[src/rtl/t_chain_pkg.sv]
// Shared types and helpers for the T-cell chain counter.
package t_chain_pkg;

   // Count direction as carried on up_dn
   typedef enum logic {
      DIR_DOWN = 1'b0,
      DIR_UP   = 1'b1
   } dir_e;

   localparam int unsigned MIN_WIDTH   = 1;
   localparam int unsigned MAX_WIDTH   = 16;
   localparam int unsigned MIN_MODULUS = 2;

   // Saturate a requested load value into the legal count range 0..modulus-1
   function automatic int unsigned clamp_load(input int unsigned value,
                                              input int unsigned modulus);
      return (value >= modulus) ? (modulus - 1) : value;
   endfunction

endpackage

[src/rtl/t_chain_counter_t_cell.sv]
// Single-bit T flip-flop: toggles on t, holds otherwise, async active-low clear.
module t_cell (
   input  logic clk,
   input  logic rst,
   input  logic t,
   output logic q
);

   // Toggle register; reset forces the bit low without a clock
   always_ff @(posedge clk or negedge rst) begin
      if (!rst) begin
         q <= 1'b0;
      end else if (t) begin
         q <= ~q;
      end
   end

endmodule

[src/rtl/t_chain_counter.sv]
// Modulo up/down counter built from a chain of T cells.
// Next value is chosen (load > up > down > hold), turned into a toggle mask
// q ^ next, and every cell flips on the same edge, so q never ripples.
// tc is the combinational carry/borrow used to cascade further stages.
// Optional build macro T_CHAIN_OVF_STICKY_EN adds clr_ovf/ovf, a sticky
// record that a wrap has happened since the last clear.
module t_chain_counter
   import t_chain_pkg::*;
#(
   parameter int WIDTH   = 4,
   parameter int MODULUS = 10
) (
   input  logic             clk,
   input  logic             rst,
   input  logic             en,
   input  logic             up_dn,
   input  logic             load,
   input  logic [WIDTH-1:0] load_val,
`ifdef T_CHAIN_OVF_STICKY_EN
   input  logic             clr_ovf,
   output logic             ovf,
`endif
   output logic [WIDTH-1:0] q,
   output logic             tc
);

   // Reject illegal configurations while elaborating
   if (WIDTH < int'(MIN_WIDTH) || WIDTH > int'(MAX_WIDTH)) begin : g_bad_width
      $fatal(1, "t_chain_counter: WIDTH=%0d outside 1..16", WIDTH);
   end
   if (MODULUS < int'(MIN_MODULUS) || MODULUS > (1 << WIDTH)) begin : g_bad_modulus
      $fatal(1, "t_chain_counter: MODULUS=%0d outside 2..2**WIDTH", MODULUS);
   end

   // Highest count; for a full binary range this is all ones
   localparam logic [WIDTH-1:0] MAX_VAL = WIDTH'(MODULUS - 1);

   dir_e             dir;
   logic             at_top;
   logic             at_bottom;
   logic [WIDTH-1:0] load_clamped;
   logic [WIDTH-1:0] nxt;
   logic [WIDTH-1:0] tmask;

   assign dir       = dir_e'(up_dn);
   // >= also covers a forced out-of-range q, which wraps straight to 0 going up
   assign at_top    = (q >= MAX_VAL);
   assign at_bottom = (q == '0);

   assign load_clamped = WIDTH'(clamp_load(32'(load_val), 32'(MODULUS)));

   // Next-value selection: load beats counting, counting beats hold
   always_comb begin
      nxt = q;
      if (load) begin
         nxt = load_clamped;
      end else if (en && (dir == DIR_UP)) begin
         nxt = at_top ? '0 : (q + WIDTH'(1));
      end else if (en && (dir == DIR_DOWN)) begin
         nxt = at_bottom ? MAX_VAL : (q - WIDTH'(1));
      end
   end

   // Each cell only needs to know whether its bit differs from the target
   assign tmask = q ^ nxt;

   for (genvar i = 0; i < WIDTH; i++) begin : g_cell
      t_cell u_cell (
         .clk (clk),
         .rst (rst),
         .t   (tmask[i]),
         .q   (q[i])
      );
   end

   // Carry/borrow for the edge that wraps; forced low while held in reset
   assign tc = rst && en && !load &&
               (((dir == DIR_UP) && (q == MAX_VAL)) ||
                ((dir == DIR_DOWN) && at_bottom));

`ifdef T_CHAIN_OVF_STICKY_EN
   // Sticky wrap flag; a wrap on the same edge as a clear keeps it set
   always_ff @(posedge clk or negedge rst) begin
      if (!rst) begin
         ovf <= 1'b0;
      end else if (tc) begin
         ovf <= 1'b1;
      end else if (clr_ovf) begin
         ovf <= 1'b0;
      end
   end
`endif

endmodule

[config.mk]
export PLATFORM = asap7
export DESIGN_NAME = t_chain_counter
export DESIGN_NICKNAME = d
export VERILOG_FILES = /design/src/rtl/t_chain_pkg.sv /design/src/rtl/t_chain_counter_t_cell.sv /design/src/rtl/t_chain_counter.sv
export SDC_FILE = /design/constraint.sdc
export NUM_CORES = 1
export LEC_CHECK = 0
export ABC_CLOCK_PERIOD_IN_PS = 165
export BUFFER_PORTS_ARGS = -buffer_cell BUFx4_ASAP7_75t_R
export CORE_AREA = 2.5 2.5 6.6 6.8
export CORNER = BC
export CTS_BUF_LIST = BUFx4_ASAP7_75t_R BUFx8_ASAP7_75t_R BUFx16f_ASAP7_75t_R
export CTS_CLUSTER_SIZE = 20
export DETAILED_ROUTE_END_ITERATION = 8
export DIE_AREA = 0 0 9.1 9.3
export PLACE_DENSITY = 0.73
export SETUP_SLACK_MARGIN = 10.0
export SYNTH_ARGS = -nofsm -noshare
export SYNTH_HDL_FRONTEND = slang
export SYNTH_SLANG_ARGS = --single-unit
[constraint.sdc]
# times in ps, capacitances in fF
create_clock -name clk -period 165 [get_ports clk]
set_clock_uncertainty 5 [all_clocks]
set_input_delay 8.25 -clock clk [delete_from_list [all_inputs] [get_ports clk]]
set_output_delay 8.25 -clock clk [all_outputs]
set_load 1 [all_outputs]
---- Word level (Yosys, flattened, before mapping) ----
Cells that the tools add are included.
cells by class
  add/sub/neg operators ................... 2
  $lt $le $gt $ge ......................... 2
  equality and inequality tests ........... 1
  multiplexer cells ....................... 6
  bitwise logic cells ..................... 6
  reduce and logical (&&, ||, !) cells .... 10
operator list
  kind                                                      number
  2-to-1 mux 4 bit                                          6
  greater-or-equal comparator 4 bit, second input constant  2
  logical AND 1 bit                                         7
  inverter 1 bit                                            5
  adder 4 x 1 -> 4 bit, second input constant               1
  == test 4 bit, second input constant                      1
  logical NOT 4 bit                                         1
  subtractor 4 x 1 -> 4 bit, second input constant          1
  bitwise XOR 4 bit                                         1
  logical NOT 1 bit                                         1
  logical OR 1 bit                                          1
storage, ports and cells
  bits in registers ....................... 4
  input port bits ......................... 9
  output and inout bits ................... 5
  word-level logic and storage cells ...... 31

---- Longest topological paths before layout ----
Gate-level depths: netlist (run 1).
  depth in word-level cells ............... 6
  mapped depth ............................ 5
  depth with buffers taken out ............ 4

---- Cells and area by module ----
Synthesis (run 1) repeated with hierarchy kept, for this count alone.
unflattened totals
  cell total of the unflattened synthesis .. 79
  area, all modules ....................... 8.690 um^2
by module, submodules not included
  module           instances  cells each  area each (um^2)  seq. area each (um^2)
  t_chain_counter  1          63          6.124             0.000
  t_cell           4          4           0.642             0.379

---- Least setup slack after synthesis (run 1) ----
Ideal clock, no wire load.
  path kind ............................... register to register
  start ................................... register g_cell[2].u_cell.q
  end ..................................... register g_cell[3].u_cell.q
  library setup time ...................... 14.7 ps
  arrival ................................. 137.4 ps
  required time ........................... 145.3 ps
  setup slack ............................. 8.0 ps
  stages on the path, launching flop included .. 5
  path buffers ............................ 0
  clock period less this slack ............ 157.0 ps
  cell sequence ........................... DFFASRHQNx1 AND3x1 XNOR2x2 AND3x1 OA22x2
between the ends
  cells in the longest elaborated chain, start to end .. 6
  elaborated cells on any way between the ends .. 10
  classes of those cells .................. add/sub (2); order compare (1); mux (5); bitwise (1); reduce/logical (1)
ends and longest elaborated chain
  item                                                                   RTL line                                      text
  from (decl)                                                            t_chain_counter_t_cell.sv:6                   output logic q
  from (signal assigned)                                                 t_chain_counter_t_cell.sv:14                  q <= ~q;
  subtractor 4 x 1 -> 4 bit / logical NOT 4 bit (equally long branches)  t_chain_counter.sv:60, t_chain_counter.sv:48
  2-to-1 mux 4 bit                                                       t_chain_counter.sv:60                         nxt = at_bottom ? MAX_VAL : (q - WIDTH'(1));
  2-to-1 mux 4 bit                                                       t_chain_counter.sv:59                         end else if (en && (dir == DIR_DOWN)) begin
  2-to-1 mux 4 bit *                                                     t_chain_counter.sv:57                         end else if (en && (dir == DIR_UP)) begin
  2-to-1 mux 4 bit *                                                     t_chain_counter.sv:55                         if (load) begin
  bitwise XOR 4 bit *                                                    t_chain_counter.sv:65                         assign tmask = q ^ nxt;
  to (signal assigned)                                                   t_chain_counter_t_cell.sv:14
  to (decl)                                                              t_chain_counter_t_cell.sv:6
Every way passes the cells marked *; elsewhere a longest branch is shown, timed or not.
A chain may end at the register's enable or synchronous reset.

---- Worst setup path after layout (run 1) ----
  start ................................... register g_cell[0].u_cell.q
  end ..................................... output port tc
between the ends
  cells in the longest elaborated chain, start to end .. 4
  elaborated cells on any way between the ends .. 6
  classes of those cells .................. eq/ne (1); reduce/logical (5)
ends and longest elaborated chain
  item                                                       RTL line                                      text
  from (decl)                                                t_chain_counter_t_cell.sv:6
  from (signal assigned)                                     t_chain_counter_t_cell.sv:14
  == test 4 bit / logical NOT 4 bit (equally long branches)  t_chain_counter.sv:78, t_chain_counter.sv:48
  logical AND 1 bit (on tied branches)                       t_chain_counter.sv:78, t_chain_counter.sv:79
  logical OR 1 bit *                                         t_chain_counter.sv:78                         (((dir == DIR_UP) && (q == MAX_VAL)) ||
  logical AND 1 bit *                                        t_chain_counter.sv:77                         assign tc = rst && en && !load &&
  to (decl)                                                  t_chain_counter.sv:24                         output logic tc
Marks and branches as above.

==> metrics.txt, run 1 <==
Final nets=95; CTS root buffer=BUFx4; final setup violation count=1; Mapped Cells=56; slowest stage delay, CP=42 ps; worst min path class=input pin to register; Top Registers=g_cell.u_cell.q (4); worst relative slew slack=89.3%; Register Area=1.52 sq um; outcome=complete, but fails checks; worst slack, placed=3.79 ps; H-tree depth=1; min Tclk post-route=170 ps; Clock Sinks=4; Vias=604; final wirelength=176 um; slowest CP cell=DFFASRHQNx1; P&R area growth vs syn=54.8%; CTS tree=built; worst r2r src=g_cell[0].u_cell.q; post-DP HPWL=134 um; fillers=81; Final Hold Fails=0; final cell count without fillers=114; max-cap viol count=0; Reg2Reg Setup Slack=5 ps; Initial DRC Count=63; Final period util=103%; Hold EP=g_cell[2].u_cell.q; Clock Latency Late Sink=34 ps; vias in the first global route=604; Worst Path Required=152 ps; largest net degree at the start of global routing=13; Longest Clk Path Bufs=2; DRC violations left=0; Routed WL per cell=1.54 um; average size of a mapped cell=0.116 sq um; worst hold stages=3; Cell Chain, Critical Path=BUFx3, BUFx6f, INVx3, AND3x1, OA21x2, BUFx6f; most common cell in the netlist=NOR2x1; critical path peak fanout=3; R2R cell count=6; Port Buffers=13; RSZ-0062 raised after global routing=yes; largest reg by FF count=g_cell.u_cell.q; failing checks=negative setup slack; Initial Util=39.7%; Max rail drop VDD=0.00506 V; reg2reg end=g_cell[3].u_cell.q; Die Wd=9.10 um; Netlist cell types=24; Routed Antenna Nets=0; Design Area, Final=10.1 sq um; die area=84.6 sq um; PD cells=19500 nW/um^2; I/O Pins=14; die height=9.30 um; Multi-input gate area=3.89 sq um; Final WS setup=-4.80 ps; Slew Limit Fails=0; Synth async-reset ratio=100%; crit path DAT=157 ps; Overall Global Routing Usage=2.67%; dominant cell type by area after synthesis=DFFASRHQNx1; synthesized cell area=6.52 sq um; Cells after DPL=98; CP startpoint=g_cell[0].u_cell.q; Final Power=0.196 mW; ANT cells=0; worst hold start=load_val[2]; top cell type's share of synthesized area=23.3%; DR pass1 iterations=2; global route overflow=0; slew at the pin closest to its max-slew limit=34.3 ps; Worst-path clk slew=8 ps; Critical Path Start Type=register; Yosys reg bits=4; critical path class=register to output pin; Yosys warnings=1; share of layout cells above drive strength 1=58.3%; Cell Area, Placed=8.50 sq um; first-pass GRT wire length=279 um; Top cell by count, worst path=BUFx6f; Core ar.=16.4 sq um; max reg flops=4; Synth area leaders=DFFASRHQNx1, NOR2x1, AO21x1; Most used DFF post-synth=DFFASRHQNx1; mean number of vias per cell=5.30; CTS buffer count=3; LEAKAGE=5.86 nW; synth cell count leaders=NOR2x1, AO21x1, BUFx2, INVx1; Crit. End Element=output pin; gpl congestion=0.460; Rows=15; Fmax=5890 MHz; sequential fraction of the synthesis area=23.3%; final core occ=61.5%
## final cells by class
class | instances | area share (%)
clock buffer | 3 | 3.03
tap | 30 | 8.67
timing repair buffer | 30 | 28.5
sequential | 4 | 15.0
multi-input combinational | 36 | 38.6
inverter | 7 | 4.48
tie | 4 | 1.73
## per-stage QoR
stage | TNS [ps] | hold WS [ps]
after floorplan | 0 | -13.7
after global placement | 0 | 3.14
after detailed placement | 0 | 3.81
after CTS | -5.13 | 0.00731
after global routing | -8.49 | 0.334
final | -4.80 | 0.871
## worst max-delay path by stage
stage	endpoint	slack, ps	cells past startpoint
global placement	g_cell[3].u_cell.q	3	4
CTS	tc	-5	6
finish	tc	-5	6
detailed placement	g_cell[3].u_cell.q	4	4
global route	tc	-8	6
floorplan	g_cell[3].u_cell.q	11	4
## what timing repair did
action                                  4_1_cts  5_1_grt
endpoints found under the setup margin        4        4
hold buffers                                  7        0
hold endpoints to repair                      8        0
pin swaps                                     3        0
resized for setup                             8        0
setup buffers                                 5        1
## cell families (layout without fill, tap and decap cells)
kind of cell	after synthesis	count (layout)	synth area share [%]
flip-flops	4	4	23.3
XOR/XNOR	2	2	4.92
buffers and inverters	15	40	18.3
AO/OA/AOI/OAI	14	14	24.2
AND/OR/NAND/NOR	20	20	28.6
other	1	4	0.671
## metal layers
layer | routed length (um) | track usage (%) | vias to the layer above
M7 | 0 | 0 | -
M6 | 0 | 0 | 0
M5 | 15 | 1.77 | 0
M4 | 18 | 1.64 | 17
M3 | 85 | 4.79 | 33
M2 | 55 | 4.99 | 311
M1 | - | - | 243
## cell usage in the layout (no fill, tap or decap), types with 2 or more instances in the layout
| master | count |
|---|---|
| AND3x1 | 3 |
| AND5x1 | 2 |
| AO21x1 | 5 |
| AO32x1 | 2 |
| BUFx2 | 7 |
| BUFx3 | 8 |
| BUFx4 | 15 |
| BUFx6f | 3 |
| DFFASRHQNx1 | 4 |
| INVx1 | 4 |
| NOR2x1 | 5 |
| OA21x2 | 3 |
| OR3x1 | 2 |
| OR4x1 | 2 |
| TIEHIx1 | 4 |
| XNOR2x2 | 2 |
## where the power goes
group / switching (mW) / internal (mW) / leakage [nW]
Sequential: 0.00337 / 0.0345 / 0.465
Combinational: 0.0416 / 0.0566 / 5.16
Clock: 0.0172 / 0.0430 / 0.228
## worst max-delay path, delay by kind of cell (launching register included)
kind,cells,cell delay [ps]
AO/OA/AOI/OAI,1,17
flip-flops,1,42
buffers and inverters,4,48
AND/OR/NAND/NOR,1,16
Note: power is estimated with default switching activity, not from simulation.
==> run 2, diff against run 1 <==
Settings changed: HOLD_SLACK_MARGIN from default to 10.0.
==> metrics.txt, run 2 (synthesis gave the netlist of run 1 again) <==
Initial Util=39.7%; worst hold start=load_val[1]; slowest CP cell=DFFASRHQNx1; Core ar.=16.4 sq um; Overall Global Routing Usage=2.78%; vias in the first global route=650; largest reg by FF count=g_cell.u_cell.q; global route overflow=0; failing checks=negative setup slack; worst min path class=input pin to register; critical path class=register to output pin; Final nets=102; Die Wd=9.10 um; mean number of vias per cell=5.36; Hold EP=g_cell[1].u_cell.q; Top Registers=g_cell.u_cell.q (4); Final period util=103%; slew at the pin closest to its max-slew limit=38.6 ps; die height=9.30 um; worst r2r src=g_cell[0].u_cell.q; Longest Clk Path Bufs=2; CTS root buffer=BUFx4; most common cell after layout, fill and taps aside=BUFx4; Rows=15; CTS buffer count=3; P&R area growth vs syn=65.1%; worst relative slew slack=87.9%; largest net degree at the start of global routing=13; gpl congestion=0.460; outcome=complete, but fails checks; LEAKAGE=6.30 nW; Critical Path Start Type=register; final cell count without fillers=121; max reg flops=4; DRC violations left=0; reg2reg end=g_cell[3].u_cell.q; Port Buffers=13; Clock Sinks=4; fillers=83; crit path DAT=157 ps; Fmax=5870 MHz; Vias=648; M2 Wirelength=65 um; Final Hold Fails=0; Design Area, Final=10.8 sq um; CP delay by family, top=buffers and inverters; die area=84.6 sq um; wire length on M4=16 um; Buf/Inv on CP=4; final setup violation count=4; Reg2Reg Setup Slack=-2 ps; Slew Limit Fails=0; first-pass GRT wire length=298 um; Clock Latency Late Sink=33 ps; Worst Path Required=152 ps; Cell Area, Placed=8.50 sq um; critical path peak fanout=3; CTS tree=built; commonest non-fill, non-tap cells in the layout=BUFx4, BUFx2, BUFx3; worst hold stages=4; PD cells=18900 nW/um^2; final core occ=65.6%; max-cap viol count=0; Cell Chain, Critical Path=BUFx3, BUFx6f, INVx3, AND3x1, OA21x2, BUFx6f; H-tree depth=1; Crit. End Element=output pin; Worst-path clk slew=8 ps; RSZ-0062 raised after global routing=yes; Initial DRC Count=54; Cells after DPL=98; I/O Pins=14; R2R cell count=7; setup TNS=-10.4 ps; wire length on M3=96 um; ANT cells=0; Final WS setup=-5.28 ps; post-DP HPWL=134 um; slowest stage delay, CP=42 ps; share of layout cells above drive strength 1=61.5%; DR pass1 iterations=2; Routed Antenna Nets=0; min Tclk post-route=170 ps; Routed WL per cell=1.58 um; Max rail drop VDD=0.00401 V; Top cell by count, worst path=BUFx6f; final wirelength=191 um
==> run 2: cell count changes in the layout (fill, tap and decap cells not counted), sizes merged <==
cell	before	now
BUF	33	40
==> run 2: power breakdown <==
group,leakage [nW],total (mW),switching (mW),internal [mW]
clock network,0.228,0.0598,0.0168,0.0430
registers,0.465,0.0383,0.00379,0.0345
logic,5.60,0.106,0.0439,0.0616
total,6.30,0.204,0.0645,0.139
==> run 2: worst max path at each step <==
| stage | from | to | slack, ps | depth (start not counted) |
|---|---|---|---|---|
| 6_report | g_cell[0].u_cell.q | tc | -5 | 6 |
| 3_3_place_gp | g_cell[1].u_cell.q | g_cell[3].u_cell.q | 3 | 4 |
| 2_1_floorplan | g_cell[1].u_cell.q | g_cell[3].u_cell.q | 11 | 4 |
| 5_1_grt | g_cell[0].u_cell.q | tc | -9 | 6 |
| 4_1_cts | g_cell[0].u_cell.q | tc | -5 | 6 |
| 3_5_place_dp | g_cell[1].u_cell.q | g_cell[3].u_cell.q | 4 | 4 |
==> run 2: cell type report <==
| cell class | instances | area, sq um | area share, % |
|---|---|---|---|
| clock buffer | 3 | 0.306 | 2.85 |
| inverter | 7 | 0.452 | 4.20 |
| multi-input combinational | 36 | 3.99 | 37.1 |
| sequential | 4 | 1.52 | 14.1 |
| tap | 30 | 0.875 | 8.13 |
| tie | 4 | 0.175 | 1.63 |
| timing repair buffer | 37 | 3.44 | 32.0 |
==> run 2: worst reg2reg max path, stage by stage (launching register included) <==
cell and delay, ps:
DFFASRHQNx1 42, BUFx3 18, BUFx3 13, BUFx6f 12, NOR2x2 9, AND5x1 27
OR4x1 13, OA22x2 16
==> run 2: per-layer routing <==
metal / share of wire [%] / track usage, % / vias up
M7: 0 / 0 / -
M3: 50 / 5.29 / 34
M2: 34 / 5.33 / 343
M4: 8.4 / 1.39 / 14
M6: 0 / 0 / 0
M5: 6.3 / 1.58 / 0
M1: - / - / 257
==> run 2: per-stage QoR <==
stage               hold slack [ps]  worst slack (ps)  total power, mW
floorplan                     -13.7              10.6            0.101
global placement               3.14              3.45            0.119
detailed placement             3.81              3.79            0.119
CTS                            11.9             -5.13            0.199
global route                   12.3             -9.11            0.210
finish                         12.3             -5.28            0.204
==> run 2: what timing repair did <==
action | in CTS | in global routing
hold buffers | 14 | 0
gates resized for setup | 8 | 3
pin swaps | 3 | 5
setup buffers | 5 | 1
endpoints found under the setup margin | 4 | 4
gates cloned | 0 | 0
hold endpoints to repair | 8 | 0
